<file path="src/rtl/trap_ctrl.sv">
// trap_ctrl: selects one exception cause by priority and sequences the
// stall/flush, CSR strobe and fetch redirect for trap entry and mret.
module trap_ctrl #(
  parameter int XLEN  = 32,
  parameter int CNT_W = 16
) (
  input  logic             clk,
  input  logic             reset_x,
  input  logic             inst_valid,
  input  logic [XLEN-1:0]  pc,
  input  logic [31:0]      inst,
  input  logic [XLEN-1:0]  fetch_addr,
  input  logic [XLEN-1:0]  mem_addr,
  input  logic             exc_inst_misaligned,
  input  logic             exc_illegal,
  input  logic             exc_ebreak,
  input  logic             exc_ecall,
  input  logic             exc_store_misaligned,
  input  logic             exc_load_misaligned,
  input  logic             mret_inst,
  input  logic [1:0]       priv_mode,
  input  logic [XLEN-1:0]  mtvec,
  input  logic [XLEN-1:0]  mepc,
  output logic             exception_o,
  output logic             mret_o,
  output logic [3:0]       mcause_o,
  output logic [XLEN-1:0]  mepc_o,
  output logic [XLEN-1:0]  mtval_o,
  output logic             stall,
  output logic             flush,
  output logic             redirect_valid,
  output logic [XLEN-1:0]  redirect_pc,
  output logic [CNT_W-1:0] trap_count
);

  typedef enum logic [1:0] {IDLE, TRAP_ENTER, MRET_EXEC, REDIRECT} state_e;

  state_e            state_q, state_d;
  logic [3:0]        cause_d, mcause_q;
  logic [XLEN-1:0]   tval_d, mtval_q, mepc_q, rpc_q;
  logic [CNT_W-1:0]  cnt_q;
  logic              exc_hit, mret_ok, m_mode;

  assign m_mode  = (priv_mode == 2'b11);
  assign mret_ok = mret_inst && m_mode;

  // Priority encode the exception sources into cause/tval.
  always_comb begin
    exc_hit = 1'b1;
    cause_d = 4'd0;
    tval_d  = '0;
    if (exc_inst_misaligned) begin
      cause_d = 4'd0;
      tval_d  = fetch_addr;
    end else if (exc_illegal || (mret_inst && !m_mode)) begin
      cause_d = 4'd2;
      tval_d  = XLEN'(inst);
    end else if (exc_ebreak) begin
      cause_d = 4'd3;
      tval_d  = pc;
    end else if (exc_ecall) begin
      // Environment call code is 8 plus the privilege level (U=8, M=11).
      cause_d = 4'd8 + {2'b00, priv_mode};
    end else if (exc_store_misaligned) begin
      cause_d = 4'd6;
      tval_d  = mem_addr;
    end else if (exc_load_misaligned) begin
      cause_d = 4'd4;
      tval_d  = mem_addr;
    end else begin
      exc_hit = 1'b0;
    end
  end

  // Next-state and strobe decode; inputs only matter in IDLE.
  always_comb begin
    state_d        = state_q;
    exception_o    = 1'b0;
    mret_o         = 1'b0;
    stall          = 1'b0;
    flush          = 1'b0;
    redirect_valid = 1'b0;
    case (state_q)
      IDLE: begin
        if (inst_valid) begin
          if (exc_hit)      state_d = TRAP_ENTER;
          else if (mret_ok) state_d = MRET_EXEC;
        end
      end
      TRAP_ENTER: begin
        exception_o = 1'b1;
        stall       = 1'b1;
        flush       = 1'b1;
        state_d     = REDIRECT;
      end
      MRET_EXEC: begin
        mret_o  = 1'b1;
        stall   = 1'b1;
        flush   = 1'b1;
        state_d = REDIRECT;
      end
      REDIRECT: begin
        redirect_valid = 1'b1;
        stall          = 1'b1;
        flush          = 1'b1;
        state_d        = IDLE;
      end
      default: state_d = IDLE;
    endcase
  end

  // State register.
  always_ff @(posedge clk or negedge reset_x) begin
    if (!reset_x) state_q <= IDLE;
    else          state_q <= state_d;
  end

  // Capture trap info on entry; held until the next trap.
  always_ff @(posedge clk or negedge reset_x) begin
    if (!reset_x) begin
      mcause_q <= 4'd0;
      mepc_q   <= '0;
      mtval_q  <= '0;
    end else if (state_q == IDLE && inst_valid && exc_hit) begin
      mcause_q <= cause_d;
      mepc_q   <= pc;
      mtval_q  <= tval_d;
    end
  end

  // Redirect target: mtvec base (vectored mode ignored) or mepc sampled
  // before the CSR file applies the mret update; trap counter saturates.
  always_ff @(posedge clk or negedge reset_x) begin
    if (!reset_x) begin
      rpc_q <= '0;
      cnt_q <= '0;
    end else if (state_q == TRAP_ENTER) begin
      rpc_q <= {mtvec[XLEN-1:2], 2'b00};
      if (cnt_q != '1) cnt_q <= cnt_q + CNT_W'(1);
    end else if (state_q == MRET_EXEC) begin
      rpc_q <= {mepc[XLEN-1:2], 2'b00};
    end
  end

  assign mcause_o    = mcause_q;
  assign mepc_o      = mepc_q;
  assign mtval_o     = mtval_q;
  assign redirect_pc = rpc_q;
  assign trap_count  = cnt_q;

endmodule

</file>
<file path="config.mk">
export PLATFORM = asap7
export DESIGN_NAME = trap_ctrl
export DESIGN_NICKNAME = d
export VERILOG_FILES = /design/src/rtl/trap_ctrl.sv
export SDC_FILE = /design/constraint.sdc
export NUM_CORES = 1
export LEC_CHECK = 0
export BUFFER_PORTS_ARGS = -buffer_cell BUFx2_ASAP7_75t_R
export CAP_MARGIN = 20
export CORE_ASPECT_RATIO = 1.4
export CORE_MARGIN = 2
export CORE_UTILIZATION = 30
export CORNER = BC
export DETAILED_ROUTE_END_ITERATION = 6
export HOLD_SLACK_MARGIN = 2.0
export PLACE_DENSITY = 0.57
export SETUP_SLACK_MARGIN = 30.0
export SLEW_MARGIN = 40
export SYNTH_ARGS = -nofsm -noshare
export SYNTH_HDL_FRONTEND = slang
export SYNTH_SLANG_ARGS = --single-unit
</file>
<file path="constraint.sdc">
# times in ps, capacitances in fF
create_clock -name clk -period 700 [get_ports clk]
set_clock_uncertainty 20 [all_clocks]
set_input_delay 70 -clock clk [delete_from_list [all_inputs] [get_ports clk]]
set_output_delay 70 -clock clk [all_outputs]
set_load 1 [all_outputs]
</file>
==> results of run 1 <==
## area by class of cell
type,count,area share
clock buffers,20,0.0301
clock inverters,12,0.00821
inverters,122,0.0395
multi-input cells,411,0.326
flip-flops and latches,116,0.326
well taps,156,0.0337
tie cells,118,0.0382
repair buffers,339,0.199
## power groups by stage
stage          clock [W]  combinational (W)  sequential [W]
6_report        0.000298           0.000710        0.000476
5_1_grt         0.000313           0.000753        0.000483
4_1_cts         0.000304           0.000716        0.000477
3_5_place_dp           0           0.000713        0.000483
3_3_place_gp           0           0.000708        0.000481
2_1_floorplan          0           0.000502        0.000468
## final timing paths
| kind | start | endpoint | slack [ps] | depth (start not counted) |
|---|---|---|---|---|
| min in group asynchronous | reset_x | trap_count[9] | 12 | 3 |
| max in group asynchronous | reset_x | mepc_o[7] | 548 | 6 |
| min | mtvec[26] | redirect_pc[26] | 10 | 4 |
| max reg2reg | state_q[1] | trap_count[14] | 306 | 6 |
| max | state_q[1] | exception_o | 259 | 4 |
| min reg2reg | mcause_o[3] | mcause_o[3] | 19 | 1 |
## cell usage in the layout, fill, tap and decap left out, types with 3 or more instances in the layout
cell / count
OR4x1: 4
BUFx6f: 8
OA21x2: 6
OA22x2: 32
AO221x1: 32
BUFx16f: 5
AOI21x1: 32
BUFx12: 3
OR3x1: 5
OAI21x1: 7
BUFx10: 16
TIEHIx1: 116
DFFASRHQNx1: 116
OA211x2: 63
NOR2x1: 34
INVx5: 7
OR4x2: 3
XNOR2x2: 8
AO21x1: 99
OR5x1: 6
AND3x1: 3
INVx1: 122
BUFx3: 5
BUFx2: 320
NAND2x1: 33
INVx3: 3
AND2x2: 36
## layer usage
| layer | part of all wire | GRT usage | vias up |
|---|---|---|---|
| M7 | 0 | 0 | - |
| M3 | 0.40 | 0.129 | 604 |
| M6 | 0 | 0 | 0 |
| M1 | - | - | 3142 |
| M2 | 0.38 | 0.167 | 4528 |
| M4 | 0.16 | 0.0561 | 148 |
| M5 | 0.063 | 0.0363 | 2 |
## stage by stage
stage,utilization,hold slack (ps),cells
after floorplan,-,16.9,827
after global placement,0.396,18.2,1246
after detailed placement,0.400,18.5,1251
after CTS,0.416,2.48,1283
after global routing,0.422,4.61,1294
final,0.422,9.75,1294
## logic make-up (layout without fill, tap and decap cells)
kind of cell	count (synthesis)	in the layout	share of synthesized area
simple gates	130	130	0.121
compound gates	271	271	0.312
xor+xnor	10	10	0.0167
buf+inv	182	493	0.0995
other cells	2	118	0.000895
flops	116	116	0.450
## worst max-delay path, delay by kind of cell (launching register included)
family                 cells  cell delay (ps)
AND/OR/NAND/NOR            1               37
buffers and inverters      3              153
flip-flops                 1               85
## state kept, by name (all words and copies together) (netlist names)
signal / flops
trap_count: 16
state_q: 2
mtval_o: 32
mcause_o: 4
redirect_pc: 30
mepc_o: 32
==> run metrics, run 1 <==
Crit-path slowest cell DFFASRHQNx1; CTS root buf BUFx4; Sum Neg Setup Slack 0 ps; clock latency on the worst-skew pair about 63 ps; worst vdd ir slightly above 4 mV; Starting Density 0.306; overall power roughly 0.0015 W; pre-CTS setup slack ~310 ps; Final setup viols 0; NetSw 0.000530 W; Post-Place Cell Area 128 µm²; area leader, netlist DFFASRHQNx1; layout cell share with drive strength beyond 1 0.459; final-stage net count ~1300; Critical Path RT approximately 600 ps; drt pass-1 iters 4; Gate Count Post-Synth around 710; Power Density around 11000 mW/mm²; Post-DRT Antenna Nets 0; diode count 0; H-tree depth 4; CP Launch Type flop; DR vias approximately 8400; Static Leak between 60 and 70 nW; drt drc 0; Post-CTS Setup Bufs 0; Clock Tree Buf Depth 2; most frequent cell after synthesis INVx1; internal power ~0.00095 W; hpwl dp ~2400 µm; fin. max-slew vios 0; Hold-fix buffers, CTS 0; worst setup path class reg2out; slew margin rel. 0.528; CTS clk-pin slew, worst paths roughly 11 ps; Mapped Avg Cell Area between 0.1 and 0.15 µm²; Max Cap Viol 0; WP data arrival 351 ps; CTS tree done; number of global-route vias before repair 7716; Worst-Margin Slew roughly 150 ps; starting DRC count in detailed routing ~250; clock sink count about 120; Post-Syn Area approximately 98 µm²; CTS Buf Count 17; most instantiated cells after synthesis 122 x INVx1, 116 x DFFASRHQNx1, 99 x AO21x1; M3 WL ~1300 µm; max incr delay on CP 85 ps; gpl congestion roughly 0.55; vias per std cell 6.51; largest net degree at the start of global routing around 130; Clock power frac 0.201; total die area about 490 µm²; Setup crit end kind output port; Seq/Total Area, Yosys 0.450; Seq pwr share 0.321; fillers 1707; crit-path cells BUFx3 > INVx1 > NOR2x1 > BUFx2; fmax ~2.3 GHz; Wirelength per Cell approximately 2.5 µm; post-cts sizing count 0; Final Hold Vio Count 0; I/O Pins around 330; core area ~320 µm²; die width slightly below 20 µm; Die Height around 25 µm; main flop type after synthesis DFFASRHQNx1; Yosys top cell area share 0.450; M2 WL between 1000 and 1500 µm; switching part of the total 0.357; Port Buffers ~320; Netlist cell types 27; gr ovfl total 0; footprint of the multi-input gates ~44 µm²; Synth warnings 1; ys async rst share 1.00; placement row count slightly below 80; routed length on M4 approximately 520 µm; gr usage total 0.0776; Logic pwr share 0.478; Final Instance Area 135 µm²; WL final between 3000 and 4000 µm; RSZ-0062 raised after global routing false; fin crit share 0.629; worst hold-check path type in2reg; CP Max Fanout 33; Final min period 441 ps; synthesized flop and latch total 116; FF/Latch Area approximately 44 µm²; setup ws final roughly 260 ps; Layout Area Growth over Synthesis 38.1%; global-route wire length before repair between 4000 and 5000 µm; status completed; ranking of synthesized cells by area DFFASRHQNx1 45%, AO21x1 8.9%, OA211x2 7.5%, INVx1 5.5%, AO221x1 4.8%
Note: power is estimated with default switching activity, not from simulation.
==> inputs of run 2 (changes only) <==
--- a/config.mk
+++ b/config.mk
@@ -13,7 +13,7 @@
 export CORNER = BC
 export DETAILED_ROUTE_END_ITERATION = 6
 export HOLD_SLACK_MARGIN = 2.0
-export PLACE_DENSITY = 0.57
+export PLACE_DENSITY = 0.59
 export SETUP_SLACK_MARGIN = 30.0
 export SLEW_MARGIN = 40
 export SYNTH_ARGS = -nofsm -noshare
==> constraint.sdc (replaced) <==
# times in ps, capacitances in fF
create_clock -name clk -period 380 [get_ports clk]
set_clock_uncertainty 20 [all_clocks]
set_input_delay 38 -clock clk [delete_from_list [all_inputs] [get_ports clk]]
set_output_delay 38 -clock clk [all_outputs]
set_load 1 [all_outputs]
==> run 2 against run 1 <==
Register-to-register slack got worse by 230 ps. Via count up 22%. Setup slack worse by 190 ps. Largest cell class is now buffers. Total power rose by 110%. Critical path depth increased by 2. Non-clock buffer count grew 374. Routed wire length rose by 11%. Global-route usage up 0.60 points. Clock-buffer cell count grew 7.
==> run metrics, run 2 (synthesis gave the netlist of run 1 again) <==
Crit path buffers/inverters 2 (was 3); CP Max Fanout 68 (was 33); layout cell share with drive strength beyond 1 0.593 (was 0.459); number of global-route vias before repair 9151 (was 7716); worst setup path class reg2reg (was reg2out); Static Leak 80.8 nW (was 65.2 nW); clock sink count 116 (unchanged); Post-DRT Antenna Nets 0 (unchanged); placement row count 78 (unchanged); gr usage total 0.0835 (was 0.0776); Layout Area Growth over Synthesis 65.2% (was 38.1%); Die Height 25.4 µm (unchanged); Crit-path slowest cell DFFASRHQNx1 (unchanged); overall power 0.00307 W (was 0.00148 W); Post-Route Utilization 0.505 (was 0.422); drt pass-1 iters 4 (unchanged); Port Buffers 318 (unchanged); starting DRC count in detailed routing 241 (was 245); CP Launch Type flop (unchanged); hpwl dp 2460 µm (was 2450 µm); DR vias 10300 (was 8424); Worst-Margin Slew 224 ps (was 151 ps); footprint of the multi-input gates 43.9 µm² (unchanged); status completed (unchanged); FF/Latch Area 44.0 µm² (unchanged); Starting Density 0.306 (unchanged); H-tree depth 4 (unchanged); Power Density 19000 mW/mm² (was 11000 mW/mm²); CTS root buf BUFx4 (unchanged); vias per std cell 6.16 (was 6.51); total die area 488 µm² (unchanged); I/O Pins 325 (unchanged); cell family with most CP delay flip-flops (was buffers and inverters); max incr delay on CP 75 ps (was 85 ps); CTS Buf Count 17 (unchanged); fmax between 3 and 4 GHz; most frequent cells in the layout 698 x BUFx2, 122 x INVx1, 116 x DFFASRHQNx1, 116 x TIEHIx1, 99 x AO21x1 (was 320 x BUFx2, 122 x INVx1, 116 x DFFASRHQNx1, 116 x TIEHIx1, 99 x AO21x1); die width 19.3 µm (unchanged); core area 320 µm² (unchanged); final-stage net count 1703 (was 1329); Clock Tree Buf Depth 2 (unchanged); WP data arrival 344 ps (was 351 ps); worst vdd ir 5.97 mV (was 4.08 mV); gr ovfl total 0 (unchanged); RSZ-0062 raised after global routing false (unchanged); WL final 3570 µm (was 3230 µm); Critical Path RT 417 ps (was 610 ps); slew margin rel. 0.301 (was 0.528); diode count 0 (unchanged); largest net degree at the start of global routing 102 (was 127); Setup crit end kind flop (was output port); CTS clk-pin slew, worst paths 11 ps (about the same); global-route wire length before repair 5130 µm (was 4690 µm); fin. max-slew vios 0 (unchanged); fillers 1683 (was 1707); Max Cap Viol 0 (unchanged); drt drc 0 (unchanged); Final Hold Vio Count 0 (unchanged); crit-path cells AND3x1 > OAI21x1 > BUFx6f > AO21x1 > OA22x2 > BUFx2 (was BUFx3 > INVx1 > NOR2x1 > BUFx2); Sum Neg Setup Slack 0 ps (unchanged); gpl congestion 0.546 (was 0.547); clock latency on the worst-skew pair 63 ps (about the same); post-cts sizing count 0 (unchanged); commonest non-fill, non-tap cell in the layout BUFx2 (unchanged); Wirelength per Cell 2.14 µm (was 2.50 µm); Final setup viols 0 (unchanged); CTS tree done (unchanged); worst hold-check path type in2reg (unchanged); fin crit share 0.809; Final min period a little over 300 ps
-- run 2: cell types whose count changed in the layout (fill, tap and decap cells not counted), sizes merged --
| cell | delta |
|---|---|
| BUF | +381 |
| INV | -7 |
-- run 2: power breakdown --
part / leakage, nW / internal (W) / switching, W
Clock: 5.15 / 0.000385 / 0.000201
Sequential: 13.5 / 0.000763 / 0.000114
Combinational: 62.1 / 0.000890 / 0.000715
-- run 2: final cells by class --
type                            instances  share of cell area
Tap cell                              156              0.0282
Multi-Input combinational cell        411               0.272
Clock buffer                           27              0.0322
Inverter                              122              0.0331
Timing Repair Buffer                  713               0.328
Sequential cell                       116               0.272
Clock inverter                          5             0.00235
Tie cell                              118              0.0320
-- run 2: layer usage --
layer	vias up	GRT usage	wire, µm
M1	3892	-	-
M2	5423	0.172	1260
M3	799	0.153	1570
M4	167	0.0548	539
M5	2	0.0341	200
M6	0	0	2
M7	-	0	0
-- run 2: final timing paths --
check / start / to / slack, ps / depth (start not counted)
setup / recovery: state_q[1] / mtval_o[9] / 73 / 6
hold reg to reg: mcause_o[0] / mcause_o[0] / 19 / 1
max in group asynchronous: reset_x / mepc_o[9] / 257 / 8
min in group asynchronous: reset_x / trap_count[10] / 10 / 6
hold / removal: inst[24] / mtval_o[24] / 5 / 4
setup reg to reg: state_q[1] / mtval_o[9] / 73 / 6
-- run 2: timing repair --
item / CTS / global route
hold buffers: 259 / 120
setup buffers: 0 / 0
hold endpoints to repair: 143 / 69
-- run 2: worst min-delay path, delay by kind of cell --
kind	cells	cell delay, ps
AO/OA/AOI/OAI	2	38
buffers and inverters	2	23
-- run 2: through the flow --
step / hold WS [ps] / cell area, µm² / instances / worst slack (ps)
6_report: 5.32 / 161 / 1668 / 72.7
5_1_grt: 1.92 / 161 / 1668 / 71.9
4_1_cts: -19.6 / 152 / 1546 / 83.2
3_5_place_dp: 18.4 / 128 / 1255 / 99.3
3_3_place_gp: 18.0 / 128 / 1255 / 99.6
2_1_floorplan: 1.10 / 103 / 827 / 127
==> inputs of run 3 (changes only) <==
--- a/config.mk
+++ b/config.mk
@@ -13,7 +13,7 @@
 export CORNER = BC
 export DETAILED_ROUTE_END_ITERATION = 6
 export HOLD_SLACK_MARGIN = 2.0
-export PLACE_DENSITY = 0.59
+export PLACE_DENSITY = 0.57
 export SETUP_SLACK_MARGIN = 30.0
 export SLEW_MARGIN = 40
 export SYNTH_ARGS = -nofsm -noshare
==> constraint.sdc (replaced) <==
# times in ps, capacitances in fF
create_clock -name clk -period 320 [get_ports clk]
set_clock_uncertainty 20 [all_clocks]
set_input_delay 32 -clock clk [delete_from_list [all_inputs] [get_ports clk]]
set_output_delay 32 -clock clk [all_outputs]
set_load 1 [all_outputs]
==> run 3 against run 2 <==
Global-route usage about the same. Final area increased by 3.5%. Combinational power increased by 22%. Sequential cell count unchanged. Routed wire length increased by 3.6%. Register-to-register slack got worse by 19 ps. Critical path depth decreased by 3. Setup slack got worse by 39 ps. First-iteration DRC count increased by 37%. Critical endpoint is now mret_o.
==> run metrics, run 3 (synthesis gave the netlist of run 1 again) <==
status completed (unchanged); Crit path buffers/inverters 2 (unchanged); Worst-Margin Slew 178 ps (was 224 ps); CTS root buf BUFx4 (unchanged); overall power 0.00366 W (was 0.00307 W); Sum Neg Setup Slack 0 ps (unchanged); CP startpoint state_q[0] (was state_q[1]); WP data arrival 235 ps (was 344 ps); Critical Path RT 268 ps (was 417 ps); global-route wire length before repair 5100 µm (was 5130 µm); CTS clk-pin slew, worst paths 12 ps (was 11 ps); Starting Density 0.306 (unchanged); crit-path cells BUFx10 > AND2x2 > BUFx2 (was AND3x1 > OAI21x1 > BUFx6f > AO21x1 > OA22x2 > BUFx2); die width 19.3 µm (unchanged); clock sink count 116 (unchanged); non-filler cells, final 1751 (was 1668); diode count 0 (unchanged); Final min period about 290 ps; Power Density 21900 mW/mm² (was 19000 mW/mm²); Die Height 25.4 µm (unchanged); CP Launch Type flop (unchanged); H-tree depth 4 (unchanged); hpwl dp 2500 µm (was 2460 µm); vias per std cell 6.13 (was 6.16); CTS Buf Count 17 (unchanged); commonest non-fill, non-tap cell in the layout BUFx2 (unchanged); Port Buffers 318 (unchanged); RSZ-0062 raised after global routing false (unchanged); Reg-to-Reg Start state_q[1] (unchanged); footprint of the multi-input gates 43.9 µm² (unchanged); fillers 1713 (was 1683); Clock Tree Buf Depth 2 (unchanged); fmax 3.49 GHz; gpl congestion 0.562 (was 0.546); Layout Area Growth over Synthesis 71.0% (was 65.2%); starting DRC count in detailed routing 331 (was 241); placement row count 78 (unchanged); WL final 3700 µm (was 3570 µm); Final Hold Vio Count 0 (unchanged); clock latency on the worst-skew pair 64 ps (was 63 ps); DR vias 10700 (was 10300); core area 320 µm² (unchanged); fin crit share 0.896; Max Cap Viol 0 (unchanged); I/O Pins 325 (unchanged); dpl cells 1258 (was 1255); Setup crit end kind output port (was flop); Final setup viols 0 (unchanged); Wirelength per Cell 2.11 µm (was 2.14 µm); worst setup path class reg2out (was reg2reg); Hold Startpoint inst[19] (was inst[24]); most frequent cells in the layout 777 x BUFx2, 122 x INVx1, 116 x DFFASRHQNx1, 116 x TIEHIx1, 99 x AO21x1 (was 698 x BUFx2, 122 x INVx1, 116 x DFFASRHQNx1, 116 x TIEHIx1, 99 x AO21x1); max incr delay on CP 45 ps (was 75 ps); drt pass-1 iters 4 (unchanged); gr usage total 0.0836 (was 0.0835); largest net degree at the start of global routing 86 (was 102); total die area 488 µm² (unchanged); CP Max Fanout 85 (was 68); CTS tree done (unchanged); Static Leak 85.8 nW (was 80.8 nW); gr ovfl total 0 (unchanged); slew margin rel. 0.444 (was 0.301); number of global-route vias before repair 9102 (was 9151); fin. max-slew vios 0 (unchanged); layout cell share with drive strength beyond 1 0.614 (was 0.593); final-stage net count 1786 (was 1703); drt drc 0 (unchanged); worst vdd ir 9.46 mV (was 5.97 mV); cell family with most CP delay flip-flops (unchanged); Crit-path slowest cell DFFASRHQNx1 (unchanged); worst hold-check path type in2reg (unchanged); Post-DRT Antenna Nets 0 (unchanged); FF/Latch Area 44.0 µm² (unchanged)
==> run 3: where the power goes <==
part | switching, W | internal [W]
Combinational | 0.000875 | 0.00110
Clock | 0.000274 | 0.000384
Sequential | 0.000127 | 0.000906
Total | 0.00128 | 0.00238
==> run 3: what timing repair did <==
item	CTS	global route
setup endpoints to repair	1	1
gates resized for setup	2	0
hold buffers	262	198
cloned	0	0
hold endpoints to repair	207	74
setup buffers	0	1
==> run 3: area by class of cell <==
class	instances	share of cell area
well taps	156	0.0272
flip-flops and latches	116	0.263
clock inverters	12	0.00803
clock buffers	20	0.0243
repair buffers	796	0.351
inverters	122	0.0319
tie cells	118	0.0309
multi-input cells	411	0.263
==> run 3: path summary, 6_finish.rpt <==
kind | end | slack, ps | depth (start not counted)
worst min-delay path | mtval_o[19] | 6 | 5
min in group asynchronous | redirect_pc[29] | 14 | 6
max in group asynchronous | mtval_o[14] | 216 | 7
worst max register to register | mtval_o[5] | 53 | 8
worst max-delay path | mret_o | 33 | 3
worst min register to register | mcause_o[2] | 19 | 1
==> run 3: worst min-delay path: stages <==
cell	delay (ps)
BUFx2	10
BUFx2	12
OA211x2	21
OA22x2	17
BUFx2	12
==> run 3: per-layer routing <==
metal,track usage,vias to the layer above,wire [µm]
M7,0,-,0
M6,0,0,0
M5,0.0326,4,178
M4,0.0588,155,582
M3,0.147,841,1620
M2,0.178,5676,1320
M1,-,4057,-
==> run 3: per-stage QoR <==
stage	hold slack [ps]	instance area (µm²)	setup WS, ps	utilization
after floorplan	-4.90	103	67.1	-
after global placement	17.9	128	31.8	0.401
after detailed placement	18.2	128	32.4	0.401
after CTS	-26.8	153	31.0	0.477
after global routing	2.10	167	37.1	0.523
final	6.24	167	33.3	0.523
